<file path="src/rtl/zelda_pkg.sv">
// rtl/zelda_pkg.sv - shared direction codes, pixel field widths and scheduler states
package zelda_pkg;

  typedef enum logic [1:0] {
    UP    = 2'b00,
    DOWN  = 2'b01,
    LEFT  = 2'b10,
    RIGHT = 2'b11
  } dir_e;

  localparam logic ON  = 1'b1;
  localparam logic OFF = 1'b0;

  localparam int X_W = 9;
  localparam int Y_W = 8;
  localparam int C_W = 6;

  typedef enum logic [2:0] {
    S_INIT,
    S_WAIT_FRAME,
    S_WAIT_MAP,
    S_MOVE,
    S_DRAW,
    S_NEXT,
    S_DONE
  } sched_state_e;

endpackage

</file>
<file path="src/rtl/sprite_draw_scheduler_if.sv">
// rtl/sprite_draw_scheduler_if.sv - frame control, sprite drawer and VGA port bundle of the scheduler
interface sprite_draw_scheduler_if
  import zelda_pkg::*;
#(
  parameter int N_SPR = 4
);
  logic                   frame_tick;
  logic                   map_done;
  logic [N_SPR-1:0]       spr_active;
  logic [N_SPR-1:0]       dir_valid;
  logic [2*N_SPR-1:0]     dir;
  logic [N_SPR-1:0]       init;
  logic [N_SPR-1:0]       move_up;
  logic [N_SPR-1:0]       move_down;
  logic [N_SPR-1:0]       move_left;
  logic [N_SPR-1:0]       move_right;
  logic [N_SPR-1:0]       draw_char;
  logic [N_SPR-1:0]       draw_done;
  logic [X_W*N_SPR-1:0]   spr_x;
  logic [Y_W*N_SPR-1:0]   spr_y;
  logic [C_W*N_SPR-1:0]   spr_colour;
  logic [N_SPR-1:0]       spr_write;
  logic [X_W-1:0]         vga_x;
  logic [Y_W-1:0]         vga_y;
  logic [C_W-1:0]         vga_colour;
  logic                   vga_write;
  logic                   busy;
  logic                   frame_done;
  logic                   timeout_err;
  logic [7:0]             overrun_cnt;

  modport master (
    output frame_tick, map_done, spr_active, dir_valid, dir, draw_done,
           spr_x, spr_y, spr_colour, spr_write,
    input  init, move_up, move_down, move_left, move_right, draw_char,
           vga_x, vga_y, vga_colour, vga_write, busy, frame_done, timeout_err, overrun_cnt
  );

  modport slave (
    input  frame_tick, map_done, spr_active, dir_valid, dir, draw_done,
           spr_x, spr_y, spr_colour, spr_write,
    output init, move_up, move_down, move_left, move_right, draw_char,
           vga_x, vga_y, vga_colour, vga_write, busy, frame_done, timeout_err, overrun_cnt
  );

endinterface

</file>
<file path="src/rtl/next_active_sel.sv">
// rtl/next_active_sel.sv - picks the lowest set bit of active at or above start, with a found flag
module next_active_sel #(
  parameter int N  = 4,
  parameter int IW = 2
) (
  input  logic [N-1:0]  active,
  input  logic [IW:0]   start,
  output logic [IW-1:0] sel,
  output logic          found
);

  // Descending scan so the lowest qualifying index is the last one written.
  always_comb begin
    sel   = '0;
    found = 1'b0;
    for (int i = N - 1; i >= 0; i--) begin
      if (active[i] && ((IW+1)'(i) >= start)) begin
        sel   = IW'(i);
        found = 1'b1;
      end
    end
  end

endmodule

</file>
<file path="src/rtl/sprite_draw_scheduler.sv">
// rtl/sprite_draw_scheduler.sv - per-frame move/draw sequencer sharing one VGA write port among sprite drawers
// Optional feature: define DRAW_SCHED_STATS_EN to build the saturating dropped-tick counter on overrun_cnt.
module sprite_draw_scheduler
  import zelda_pkg::*;
#(
  parameter int N_SPR   = 4,
  parameter int TIMEOUT = 512,
  parameter int TW      = 10
) (
  input  logic                   clock,
  input  logic                   reset,
  sprite_draw_scheduler_if.slave bus
);

  localparam int IW = (N_SPR > 1) ? $clog2(N_SPR) : 1;

  sched_state_e     state;
  logic [IW-1:0]    grant;
  logic             pending;
  logic [TW-1:0]    cnt;
  logic [N_SPR-1:0] init_q, up_q, down_q, left_q, right_q, draw_q;
  logic             busy_q, frame_done_q, timeout_q;
  logic [IW:0]      sel_start;
  logic [IW-1:0]    sel;
  logic             sel_found;

  assign sel_start = (state == S_NEXT) ? ({1'b0, grant} + (IW+1)'(1)) : '0;

  next_active_sel #(.N(N_SPR), .IW(IW)) u_sel (
    .active (bus.spr_active),
    .start  (sel_start),
    .sel    (sel),
    .found  (sel_found)
  );

  always_ff @(posedge clock or negedge reset) begin
    if (!reset) begin
      state        <= S_INIT;
      grant        <= '0;
      pending      <= OFF;
      cnt          <= '0;
      init_q       <= '0;
      up_q         <= '0;
      down_q       <= '0;
      left_q       <= '0;
      right_q      <= '0;
      draw_q       <= '0;
      busy_q       <= OFF;
      frame_done_q <= OFF;
      timeout_q    <= OFF;
    end else begin
      init_q       <= '0;
      up_q         <= '0;
      down_q       <= '0;
      left_q       <= '0;
      right_q      <= '0;
      frame_done_q <= OFF;
      // Ticks arriving outside S_WAIT_FRAME, including the S_DONE exit cycle, are remembered.
      if (state != S_WAIT_FRAME && bus.frame_tick) pending <= ON;
      case (state)
        S_INIT: begin
          init_q <= '1;
          state  <= S_WAIT_FRAME;
        end
        S_WAIT_FRAME: begin
          if (bus.frame_tick || pending) begin
            pending <= OFF;
            busy_q  <= ON;
            state   <= S_WAIT_MAP;
          end
        end
        S_WAIT_MAP: begin
          if (bus.map_done) begin
            if (bus.spr_active == '0) begin
              frame_done_q <= ON;
              state        <= S_DONE;
            end else begin
              state <= S_MOVE;
            end
          end
        end
        S_MOVE, S_NEXT: begin
          if (state == S_MOVE) begin
            for (int i = 0; i < N_SPR; i++) begin
              if (bus.spr_active[i] && bus.dir_valid[i]) begin
                case (dir_e'(bus.dir[2*i +: 2]))
                  UP:      up_q[i]    <= ON;
                  DOWN:    down_q[i]  <= ON;
                  LEFT:    left_q[i]  <= ON;
                  default: right_q[i] <= ON;
                endcase
              end
            end
          end
          if (sel_found) begin
            grant  <= sel;
            draw_q <= N_SPR'(1) << sel;
            cnt    <= '0;
            state  <= S_DRAW;
          end else begin
            frame_done_q <= ON;
            state        <= S_DONE;
          end
        end
        S_DRAW: begin
          cnt <= cnt + TW'(1);
          if (bus.draw_done[grant]) begin
            draw_q <= '0;
            state  <= S_NEXT;
          end else if (cnt == TW'(TIMEOUT - 1)) begin
            timeout_q <= ON;
            draw_q    <= '0;
            state     <= S_NEXT;
          end
        end
        S_DONE: begin
          busy_q <= OFF;
          state  <= S_WAIT_FRAME;
        end
        default: state <= S_INIT;
      endcase
    end
  end

`ifdef DRAW_SCHED_STATS_EN
  logic [7:0] overrun_q;
  logic       tick_drop;

  assign tick_drop = bus.frame_tick && pending && (state != S_WAIT_FRAME);

  always_ff @(posedge clock or negedge reset) begin
    if (!reset) begin
      overrun_q <= '0;
    end else if (tick_drop && overrun_q != 8'hFF) begin
      overrun_q <= overrun_q + 8'd1;
    end
  end

  assign bus.overrun_cnt = overrun_q;
`else
  assign bus.overrun_cnt = '0;
`endif

  always_comb begin
    bus.vga_x      = '0;
    bus.vga_y      = '0;
    bus.vga_colour = '0;
    bus.vga_write  = OFF;
    if (state == S_DRAW) begin
      bus.vga_x      = bus.spr_x[grant*X_W +: X_W];
      bus.vga_y      = bus.spr_y[grant*Y_W +: Y_W];
      bus.vga_colour = bus.spr_colour[grant*C_W +: C_W];
      bus.vga_write  = bus.spr_write[grant];
    end
  end

  assign bus.init        = init_q;
  assign bus.move_up     = up_q;
  assign bus.move_down   = down_q;
  assign bus.move_left   = left_q;
  assign bus.move_right  = right_q;
  assign bus.draw_char   = draw_q;
  assign bus.busy        = busy_q;
  assign bus.frame_done  = frame_done_q;
  assign bus.timeout_err = timeout_q;

endmodule

</file>
<file path="src/flat_wrapper.sv">
// flat-port wrapper written by rule: the top's interface ports become plain ports
module sprite_draw_scheduler_flat import zelda_pkg::*;
#(
  parameter int N_SPR   = 4,
  parameter int TIMEOUT = 512,
  parameter int TW      = 10
)
  (clock, reset, bus_frame_tick, bus_map_done, bus_spr_active, bus_dir_valid, bus_dir, bus_draw_done, bus_spr_x, bus_spr_y, bus_spr_colour, bus_spr_write, bus_init, bus_move_up, bus_move_down, bus_move_left, bus_move_right, bus_draw_char, bus_vga_x, bus_vga_y, bus_vga_colour, bus_vga_write, bus_busy, bus_frame_done, bus_timeout_err, bus_overrun_cnt);
  sprite_draw_scheduler_if #(.N_SPR(N_SPR)) bus_i ();
  input  logic clock;
  input  logic reset;
  input wire logic [$bits(bus_i.frame_tick)-1:0] bus_frame_tick;
  input wire logic [$bits(bus_i.map_done)-1:0] bus_map_done;
  input wire logic [$bits(bus_i.spr_active)-1:0] bus_spr_active;
  input wire logic [$bits(bus_i.dir_valid)-1:0] bus_dir_valid;
  input wire logic [$bits(bus_i.dir)-1:0] bus_dir;
  input wire logic [$bits(bus_i.draw_done)-1:0] bus_draw_done;
  input wire logic [$bits(bus_i.spr_x)-1:0] bus_spr_x;
  input wire logic [$bits(bus_i.spr_y)-1:0] bus_spr_y;
  input wire logic [$bits(bus_i.spr_colour)-1:0] bus_spr_colour;
  input wire logic [$bits(bus_i.spr_write)-1:0] bus_spr_write;
  output wire logic [$bits(bus_i.init)-1:0] bus_init;
  output wire logic [$bits(bus_i.move_up)-1:0] bus_move_up;
  output wire logic [$bits(bus_i.move_down)-1:0] bus_move_down;
  output wire logic [$bits(bus_i.move_left)-1:0] bus_move_left;
  output wire logic [$bits(bus_i.move_right)-1:0] bus_move_right;
  output wire logic [$bits(bus_i.draw_char)-1:0] bus_draw_char;
  output wire logic [$bits(bus_i.vga_x)-1:0] bus_vga_x;
  output wire logic [$bits(bus_i.vga_y)-1:0] bus_vga_y;
  output wire logic [$bits(bus_i.vga_colour)-1:0] bus_vga_colour;
  output wire logic [$bits(bus_i.vga_write)-1:0] bus_vga_write;
  output wire logic [$bits(bus_i.busy)-1:0] bus_busy;
  output wire logic [$bits(bus_i.frame_done)-1:0] bus_frame_done;
  output wire logic [$bits(bus_i.timeout_err)-1:0] bus_timeout_err;
  output wire logic [$bits(bus_i.overrun_cnt)-1:0] bus_overrun_cnt;
  assign bus_i.frame_tick = bus_frame_tick;
  assign bus_i.map_done = bus_map_done;
  assign bus_i.spr_active = bus_spr_active;
  assign bus_i.dir_valid = bus_dir_valid;
  assign bus_i.dir = bus_dir;
  assign bus_i.draw_done = bus_draw_done;
  assign bus_i.spr_x = bus_spr_x;
  assign bus_i.spr_y = bus_spr_y;
  assign bus_i.spr_colour = bus_spr_colour;
  assign bus_i.spr_write = bus_spr_write;
  assign bus_init = bus_i.init;
  assign bus_move_up = bus_i.move_up;
  assign bus_move_down = bus_i.move_down;
  assign bus_move_left = bus_i.move_left;
  assign bus_move_right = bus_i.move_right;
  assign bus_draw_char = bus_i.draw_char;
  assign bus_vga_x = bus_i.vga_x;
  assign bus_vga_y = bus_i.vga_y;
  assign bus_vga_colour = bus_i.vga_colour;
  assign bus_vga_write = bus_i.vga_write;
  assign bus_busy = bus_i.busy;
  assign bus_frame_done = bus_i.frame_done;
  assign bus_timeout_err = bus_i.timeout_err;
  assign bus_overrun_cnt = bus_i.overrun_cnt;
  sprite_draw_scheduler #(.N_SPR(N_SPR), .TIMEOUT(TIMEOUT), .TW(TW)) u_core (.clock(clock), .reset(reset), .bus(bus_i));
endmodule
</file>
<file path="config.mk">
export PLATFORM = asap7
export DESIGN_NAME = sprite_draw_scheduler_flat
export DESIGN_NICKNAME = d
export VERILOG_FILES = /design/src/rtl/zelda_pkg.sv /design/src/rtl/sprite_draw_scheduler_if.sv /design/src/rtl/next_active_sel.sv /design/src/rtl/sprite_draw_scheduler.sv /design/src/flat_wrapper.sv
export SDC_FILE = /design/constraint.sdc
export NUM_CORES = 1
export LEC_CHECK = 0
export BUFFER_PORTS_ARGS = -buffer_cell BUFx2_ASAP7_75t_R
export CORE_UTILIZATION = 52
export CORNER = BC
export CTS_CLUSTER_SIZE = 16
export DETAILED_ROUTE_END_ITERATION = 12
export HOLD_SLACK_MARGIN = 8.0
export PLACE_DENSITY = 0.93
export SYNTH_ARGS = -nofsm -noshare
export SYNTH_HDL_FRONTEND = slang
export SYNTH_SLANG_ARGS = --single-unit
export TNS_END_PERCENT = 5
</file>
<file path="constraint.sdc">
# times in ps, capacitances in fF
create_clock -name clock -period 340 [get_ports clock]
set_input_delay 17 -clock clock [delete_from_list [all_inputs] [get_ports clock]]
set_output_delay 17 -clock clock [all_outputs]
set_load 1 [all_outputs]
</file>
==> key figures, run 1 <==
Yosys
  • Largest area contributor in the netlist: DFFASRHQNx1
  • Share of synthesized area occupied by flip-flops and latches: 32.2%
  • Largest cells by area after synthesis: DFFASRHQNx1, OA211x2, INVx1, NAND2x1, AO21x1
  • Simple-gate share of the synthesized area: 24.1%
  • Post-synthesis async set-or-reset flop share: 100%
  • Compound-cell area share of the yosys netlist: 27.7%
  • Syn_area_per_cell: 0.114 um^2
  • Number of warnings issued by yosys: 1
  • Library cells used by synthesis: 39
  • Most frequent cell after synthesis: INVx1
  • Top FF cell, synth: DFFASRHQNx1
  • Gate Count Post-Synth: 414
  • Synthesized-area fraction occupied by adder cells: 0%
  • Most common library cells after synthesis: INVx1, OA211x2, DFFASRHQNx1
  • Top cell type's share of synthesized area: 32.2%
  • Xor and xnor area share after synthesis: 0.681%
  • #FFs+latches synth: 40
  • Main combinational cell family by area after synthesis: compound AO/OA/AOI/OAI gates
  • Mapped Area: 47.1 um^2

Timing
  • Total Neg Setup Slack: 0 ps
  • Share of the cycle needed by the critical path after routing: 88.0%
  • Count of endpoints failing hold in the final timing report: 0
  • Worst setup margin: 40.8 ps
  • Final setup vio count: 0
  • Max transition margin: 41.4%
  • Hold WS: 9.28 ps
  • Worst-Margin Slew: 188 ps
  • Fin. max-slew vios: 0
  • Setup repair after global routing missed its margin: no
  • Worst clock skew: 4.08 ps
  • Timing-limited maximum frequency: 3340 MHz
  • Fin crit period: 299 ps

Pwr
  • Flop pwr share: 20.7%
  • LEAKAGE: 35.5 nW
  • Clock power share: 11.8%
  • IR drop worst, VDD: 5.62 mV
  • Total internal power: 596 uW
  • Switching Share: 43.9%
  • Final total power: 1.06 mW
  • Total power divided by cell area: 16300 nW/um^2
  • Share of total power in combinational logic: 67.5%
  • Power spent charging and discharging nets: 466 uW

Placed design
  • Gp weighted congestion: 0.581
  • HPWL after detailed placement: 983 um
  • Setup slack after placement: 95.7 ps
  • Port Buffers: 170
  • Cell count after placement: 664
  • Instance area after placement: 61.0 um^2

Global routing
  • Overall Global Routing Usage: 11.8%
  • Global-route M4 utilization: 7.98%
  • Total grt overflow: 0
  • Global-route wire length before repair: 2090 um
  • Vias in the first global route: 4557
  • GR M3 Demand/Resource: 23.5%
  • Grt M2 use: 21.2%
  • Busiest layer in global routing: M3
  • Pin count of the biggest net entering global routing: 77

Worst setup path
  • Most prevalent standard cell on the critical path: OA211x2
  • Count of buffering cells on the critical path with inverters included: 3
  • Slowest cell on the critical path: DFFASRHQNx1
  • Crit. End Element: output pin
  • Required time at the worst-slack endpoint: 323 ps
  • CP arrival: 282 ps
  • Family with the most delay on the worst path: buffers and inverters
  • Cell breakdown of the critical path: BUFx3 > NAND2x1 > OA211x2 > INVx1 > OA211x2 > BUFx2
  • Worst Setup Path Type: reg2out
  • Largest incremental delay on the critical path: 52 ps
  • R2R Setup Slk: 86 ps
  • Type of element launching the critical path: register
  • Crit-path max FO: 76

Clock network
  • CTS clk-pin slew, worst paths: 30 ps
  • Post-cts resize count: 0
  • Number of buffers inserted to repair setup after CTS: 0
  • Clock tree sinks: 40
  • Cell chosen for the clock root: BUFx2
  • Hold Buf Count CTS: 41
  • CTS tree: built
  • Insertion delay to the later sink of the worst-skew pair: 41 ps
  • Cts bufs inserted: 5
  • H-tree lvl count: 2
  • Number of buffers on the longest clock path: 2

Drt
  • Drt wl/cell: 1.83 um
  • Number of nets with antenna violations after routing: 0
  • Vias after detailed routing: 4622
  • Drt pass-1 iters: 4
  • Aggregate routed wire length: 1310 um
  • Number of DRC markers after the initial detailed-route iteration: 114
  • Number of remaining DRC errors: 0
  • Via density per instance: 6.46

Die
  • I/O pin count: 179
  • Area of the core: 86.8 um^2
  • Number of cell rows: 34
  • Starting density of the core: 54.3%
  • Die footprint: 133 um^2
  • Chip height: 11.5 um
  • Horizontal die dimension: 11.5 um

Cells and area
  • Final design utilization: 75.0%
  • Number of standard cells in the final layout excluding fillers: 715
  • Fraction of layout cells with a size suffix above 1: 51.3%
  • Number of nets in the final layout: 766
  • Area added between synthesis and finish: 38.1%
  • Number of diodes: 0
  • Final cell area excluding filler cells: 65.1 um^2

Flow run
  • Max-Cap Viols: 0

Run status
  • Outcome: complete, no violations

Min path
  • Worst hold path class: in2reg
-- cell usage in the layout, fill, tap and decap left out, types with 7 or more instances in the layout --
cell | netlist | final
TIELOx1 | 1 | 8
DFFASRHQNx1 | 40 | 40
NAND2x1 | 33 | 33
AO21x1 | 30 | 30
BUFx2 | 36 | 218
NOR2x1 | 7 | 7
AND5x1 | 8 | 8
AND2x2 | 28 | 28
TIEHIx1 | 1 | 40
AND3x1 | 16 | 16
OA211x2 | 50 | 50
INVx1 | 95 | 95
-- path summary, 6_finish.rpt --
| path | startpoint | to | cells past startpoint |
|---|---|---|---|
| max in group asynchronous | reset | u_core.bus.draw_char[1] | 2 |
| worst min register to register | u_core.bus.timeout_err | u_core.bus.timeout_err | 1 |
| worst max register to register | u_core.state[0] | u_core.bus.draw_char[1] | 6 |
| worst max-delay path | u_core.grant[0] | bus_vga_y[7] | 6 |
| worst min-delay path | bus_spr_active[3] | u_core.grant[1] | 4 |
| min in group asynchronous | reset | u_core.bus.frame_done | 2 |
-- worst register-to-register path: stages, from the launching register on --
cell and delay (ps):
DFFASRHQNx1 78, INVx1 43, AND2x4 26, OR2x2 21, OA21x2 32, AND4x1 28
AO21x2 13
-- per-layer routing --
| metal | wire, um | vias up |
|---|---|---|
| M7 | 0 | - |
| M6 | 0 | 0 |
| M5 | 92 | 0 |
| M4 | 237 | 89 |
| M3 | 617 | 457 |
| M2 | 358 | 2296 |
| M1 | - | 1780 |
-- area by class of cell --
type	instances	area, um^2
clock buffers	7	0.831
clock inverters	1	0.102
fillers	380	21.7
inverters	96	4.21
multi-input cells	237	24.7
flip-flops and latches	40	15.2
well taps	68	1.98
tie cells	48	2.10
repair buffers	218	16.0
-- power groups by stage --
stage | sequential (mW) | clock (mW) | combinational, mW
after floorplan | 0.196 | 0 | 0.635
after global placement | 0.221 | 0 | 0.684
after detailed placement | 0.222 | 0 | 0.694
after CTS | 0.218 | 0.124 | 0.705
after global routing | 0.222 | 0.131 | 0.744
final | 0.220 | 0.125 | 0.716
-- flip-flops by register name, summed over array words and instances, names as in the netlist, 2 cells and up --
register / count
u_core.cnt: 10
u_core.grant: 2
u_core.bus.draw_char: 4
u_core.bus.move_left: 4
u_core.bus.move_up: 4
u_core.bus.move_down: 4
u_core.state: 3
u_core.bus.move_right: 4
-- kinds of logic after synthesis --
kind of cell           count (synthesis)
buffers and inverters                135
AND/OR/NAND/NOR                      119
XOR/XNOR                               2
other                                  2
AO/OA/AOI/OAI                        116
flip-flops                            40
No activity file was read; power rests on OpenSTA's default activity.
==> run 2: changes to the inputs <==
--- a/config.mk
+++ b/config.mk
@@ -5,13 +5,14 @@
 export SDC_FILE = /design/constraint.sdc
 export NUM_CORES = 1
 export LEC_CHECK = 0
+export ABC_AREA = 1
 export BUFFER_PORTS_ARGS = -buffer_cell BUFx2_ASAP7_75t_R
-export CORE_UTILIZATION = 52
+export CORE_UTILIZATION = 53
 export CORNER = BC
 export CTS_CLUSTER_SIZE = 16
 export DETAILED_ROUTE_END_ITERATION = 12
 export HOLD_SLACK_MARGIN = 8.0
-export PLACE_DENSITY = 0.93
+export PLACE_DENSITY = 0.94
 export SYNTH_ARGS = -nofsm -noshare
 export SYNTH_HDL_FRONTEND = slang
 export SYNTH_SLANG_ARGS = --single-unit
==> run 2 against run 1 <==
Combinational power increased by 2%. Clock power decreased by 15%. Sequential share of layout area decreased by 0.40 points. Synthesized area increased by 2.1%. Cell count decreased by 2.0%. Hold slack got worse by 3.3 ps. Utilization increased by 1.3 points. Critical path depth decreased by 1. Global-route usage increased by 0.44 points. Cell area increased by 1.7%. Register-to-register slack got worse by 4 ps. Critical endpoint is now bus_vga_y[5].
==> key figures, run 2 <==
Timing
  • Worst-Margin Slew: 128 ps (was 188 ps)
  • Setup repair after global routing missed its margin: no (unchanged)
  • Worst clock skew: 3.60 ps (was 4.08 ps)
  • Share of the cycle needed by the critical path after routing: 81.7% (was 88.0%)
  • Max transition margin: 60.1% (was 41.4%)
  • Total Neg Setup Slack: 0 ps (unchanged)
  • Timing-limited maximum frequency: 3600 MHz (was 3340 MHz)
  • Count of endpoints failing hold in the final timing report: 0 (unchanged)
  • Fin. max-slew vios: 0 (unchanged)
  • Final setup vio count: 0 (unchanged)
  • Fin crit period: 278 ps (was 299 ps)

Pwr
  • Total power divided by cell area: 15900 nW/um^2 (was 16300 nW/um^2)
  • Total internal power: 575 uW (was 596 uW)
  • Power spent charging and discharging nets: 476 uW (was 466 uW)
  • Clock power share: 10.1% (was 11.8%)
  • LEAKAGE: 36.1 nW (was 35.5 nW)
  • Share of total power in combinational logic: 69.3% (was 67.5%)
  • Switching Share: 45.3% (was 43.9%)
  • IR drop worst, VDD: 6.17 mV (was 5.62 mV)
  • Flop pwr share: 20.6% (was 20.7%)

Worst setup path
  • Largest incremental delay on the critical path: 77 ps (was 52 ps)
  • Worst Setup Path Type: reg2out (unchanged)
  • Required time at the worst-slack endpoint: 323 ps (about the same)
  • Crit. End Element: output pin (unchanged)
  • Cell breakdown of the critical path: INVx8 > OR3x2 > INVx5 > OA21x2 > BUFx2 (was BUFx3 > NAND2x1 > OA211x2 > INVx1 > OA211x2 > BUFx2)
  • Count of buffering cells on the critical path with inverters included: 3 (unchanged)
  • Crit-path max FO: 32 (was 76)
  • CP arrival: 261 ps (was 282 ps)
  • Type of element launching the critical path: register (unchanged)
  • Family with the most delay on the worst path: flip-flops (was buffers and inverters)
  • Slowest cell on the critical path: DFFASRHQNx1 (unchanged)

Drt
  • Wire length on M3: 656 um (was 617 um)
  • Number of nets with antenna violations after routing: 0 (unchanged)
  • Via density per instance: 6.70 (was 6.46)
  • Routed M2 length: 395 um (was 358 um)
  • Drt wl/cell: 1.94 um (was 1.83 um)
  • Vias after detailed routing: 4697 (was 4622)
  • Drt pass-1 iters: 4 (unchanged)
  • Routed wire length on M4: 237 um (unchanged)
  • Number of remaining DRC errors: 0 (unchanged)
  • Number of DRC markers after the initial detailed-route iteration: 67 (was 114)
  • Aggregate routed wire length: 1360 um (was 1310 um)

Cells and area
  • Storage element area: 15.2 um^2 (unchanged)
  • Number of flip-flops under the largest register name: 10 (unchanged)
  • Multi-input logic area: 27.1 um^2 (was 24.7 um^2)
  • Fraction of layout cells with a size suffix above 1: 59.9% (was 51.3%)
  • Layout fillers: 389 (was 380)
  • Commonest cells after routing, fill and taps aside: BUFx2, OA21x2, INVx1, DFFASRHQNx1, TIEHIx1 (was BUFx2, INVx1, OA211x2, DFFASRHQNx1, TIEHIx1)
  • Most common cell after layout, fill and taps aside: BUFx2 (unchanged)
  • Register containing the most flip-flops in the final layout: u_core.cnt (unchanged)
  • Number of standard cells in the final layout excluding fillers: 701 (was 715)
  • Area added between synthesis and finish: 37.6% (was 38.1%)
  • Number of diodes: 0 (unchanged)
  • Number of nets in the final layout: 752 (was 766)

Yosys
  • Top FF cell, synth: DFFASRHQNx1 (unchanged)
  • Mapped Area: 48.1 um^2 (was 47.1 um^2)
  • Syn_area_per_cell: 0.123 um^2 (was 0.114 um^2)
  • Most frequent cell after synthesis: OA21x2 (was INVx1)
  • Largest cells by area after synthesis: DFFASRHQNx1, OA21x2, INVx1, OAI21x1, BUFx2 (was DFFASRHQNx1, OA211x2, INVx1, NAND2x1, AO21x1)
  • Number of warnings issued by yosys: 1 (unchanged)
  • Top cell type's share of synthesized area: 31.5% (was 32.2%)
  • Library cells used by synthesis: 35 (was 39)
  • #FFs+latches synth: 40 (unchanged)
  • Share of synthesized area occupied by flip-flops and latches: 31.5% (was 32.2%)
  • Gate Count Post-Synth: 392 (was 414)
  • Largest area contributor in the netlist: DFFASRHQNx1 (unchanged)
  • Most common library cells after synthesis: OA21x2, INVx1, DFFASRHQNx1 (was INVx1, OA211x2, DFFASRHQNx1)
  • Post-synthesis async set-or-reset flop share: 100% (unchanged)

Clock network
  • Post-cts resize count: 0 (unchanged)
  • H-tree lvl count: 2 (unchanged)
  • CTS clk-pin slew, worst paths: 28 ps (was 30 ps)
  • Insertion delay to the later sink of the worst-skew pair: 41 ps (about the same)
  • Cell chosen for the clock root: BUFx2 (unchanged)
  • Number of buffers on the longest clock path: 2 (unchanged)
  • Cts bufs inserted: 5 (unchanged)
  • Clock tree sinks: 40 (unchanged)
  • CTS tree: built (unchanged)

Flow run
  • Max-Cap Viols: 0 (unchanged)

Die
  • Die footprint: 133 um^2 (about the same)
  • Horizontal die dimension: 11.5 um (about the same)
  • Area of the core: 86.8 um^2 (unchanged)
  • I/O pin count: 179 (unchanged)
  • Chip height: 11.5 um (about the same)
  • Starting density of the core: 55.5% (was 54.3%)
  • Number of cell rows: 34 (unchanged)

Global routing
  • Overall Global Routing Usage: 12.3% (was 11.8%)
  • Pin count of the biggest net entering global routing: 53 (was 77)
  • Total grt overflow: 0 (unchanged)
  • Vias in the first global route: 4502 (was 4557)
  • Global-route wire length before repair: 2140 um (was 2090 um)

Placed design
  • Port Buffers: 170 (unchanged)
  • Gp weighted congestion: 0.555 (was 0.581)
  • Cell count after placement: 643 (was 664)
  • HPWL after detailed placement: 998 um (was 983 um)

Run status
  • Outcome: complete, no violations (unchanged)

Min path
  • Worst hold path class: in2async (was in2reg)
[run 2: changes by cell type after synthesis, moves of 10 or more]
cell	delta
OA21x2	+119
OA211x2	-49
INVx1	-44
AND2x2	-24
AO21x1	-19
NOR2x1	+17
NAND2x1	-15
OAI21x1	+13
AND3x1	-10
[run 2: worst paths after layout]
path / startpoint / to / slack (ps) / depth (start not counted)
max: u_core.state[0] / bus_vga_y[5] / 62 / 5
min: reset / u_core.bus.move_left[0] / 6 / 2
max reg2reg: u_core.grant[0] / u_core.bus.draw_char[3] / 82 / 9
min reg2reg: u_core.cnt[9] / u_core.cnt[9] / 39 / 1
max in group asynchronous: reset / u_core.cnt[6] / 307 / 2
min in group clock: bus_dir[0] / u_core.bus.move_left[0] / 9 / 4
[run 2: layout make-up]
| cell class | count | area share [%] |
|---|---|---|
| Inverter | 57 | 4.21 |
| Timing Repair Buffer | 223 | 24.7 |
| Tap cell | 68 | 2.99 |
| Multi-Input combinational cell | 257 | 40.9 |
| Clock buffer | 7 | 1.01 |
| Sequential cell | 40 | 22.9 |
| Clock inverter | 1 | 0.110 |
| Tie cell | 48 | 3.17 |
[run 2: cell families (layout without fill, tap and decap cells)]
| logic type | count (synthesis) | after routing | share of synthesized area (%) |
|---|---|---|---|
| other | 2 | 48 | 0.182 |
| buffers and inverters | 93 | 288 | 12.1 |
| XOR/XNOR | 1 | 1 | 0.333 |
| flip-flops | 40 | 40 | 31.5 |
| AO/OA/AOI/OAI | 171 | 171 | 37.0 |
| AND/OR/NAND/NOR | 85 | 85 | 18.9 |
[run 2: power by group through the flow]
stage	combinational [mW]	clock [mW]	sequential (mW)
global placement	0.695	0	0.218
CTS	0.720	0.105	0.215
global route	0.754	0.110	0.218
floorplan	0.642	0	0.196
detailed placement	0.709	0	0.219
finish	0.729	0.106	0.216
[run 2: metrics by stage]
stage / area, um^2 / power, mW / hold WS (ps) / util [%] / setup WS (ps)
after detailed placement: 61.8 / 0.928 / 34.1 / 71.3 / 101
final: 66.2 / 1.05 / 6.02 / 76.3 / 62.1
after global routing: 66.2 / 1.08 / 8.13 / 76.3 / 55.9
after floorplan: 50.1 / 0.838 / 0.0965 / - / 147
after global placement: 61.8 / 0.912 / 33.6 / 71.3 / 106
after CTS: 66.1 / 1.04 / 8.18 / 76.2 / 70.4
[run 2: timing repair]
| item | in CTS | in global routing |
|---|---|---|
| setup buffers | 0 | 0 |
| hold buffers | 49 | 1 |
| setup endpoints to repair | 0 | 0 |
| endpoints found under the hold margin | 61 | 1 |
[run 2: per-layer routing]
layer / GRT usage, % / vias up / part of all wire [%]
M3: 25.1 / 467 / 48
M1: - / 1753 / -
M4: 7.29 / 91 / 17
M7: 0 / - / 0
M6: 0 / 0 / 0
M2: 23.4 / 2384 / 29
M5: 4.42 / 2 / 5.4
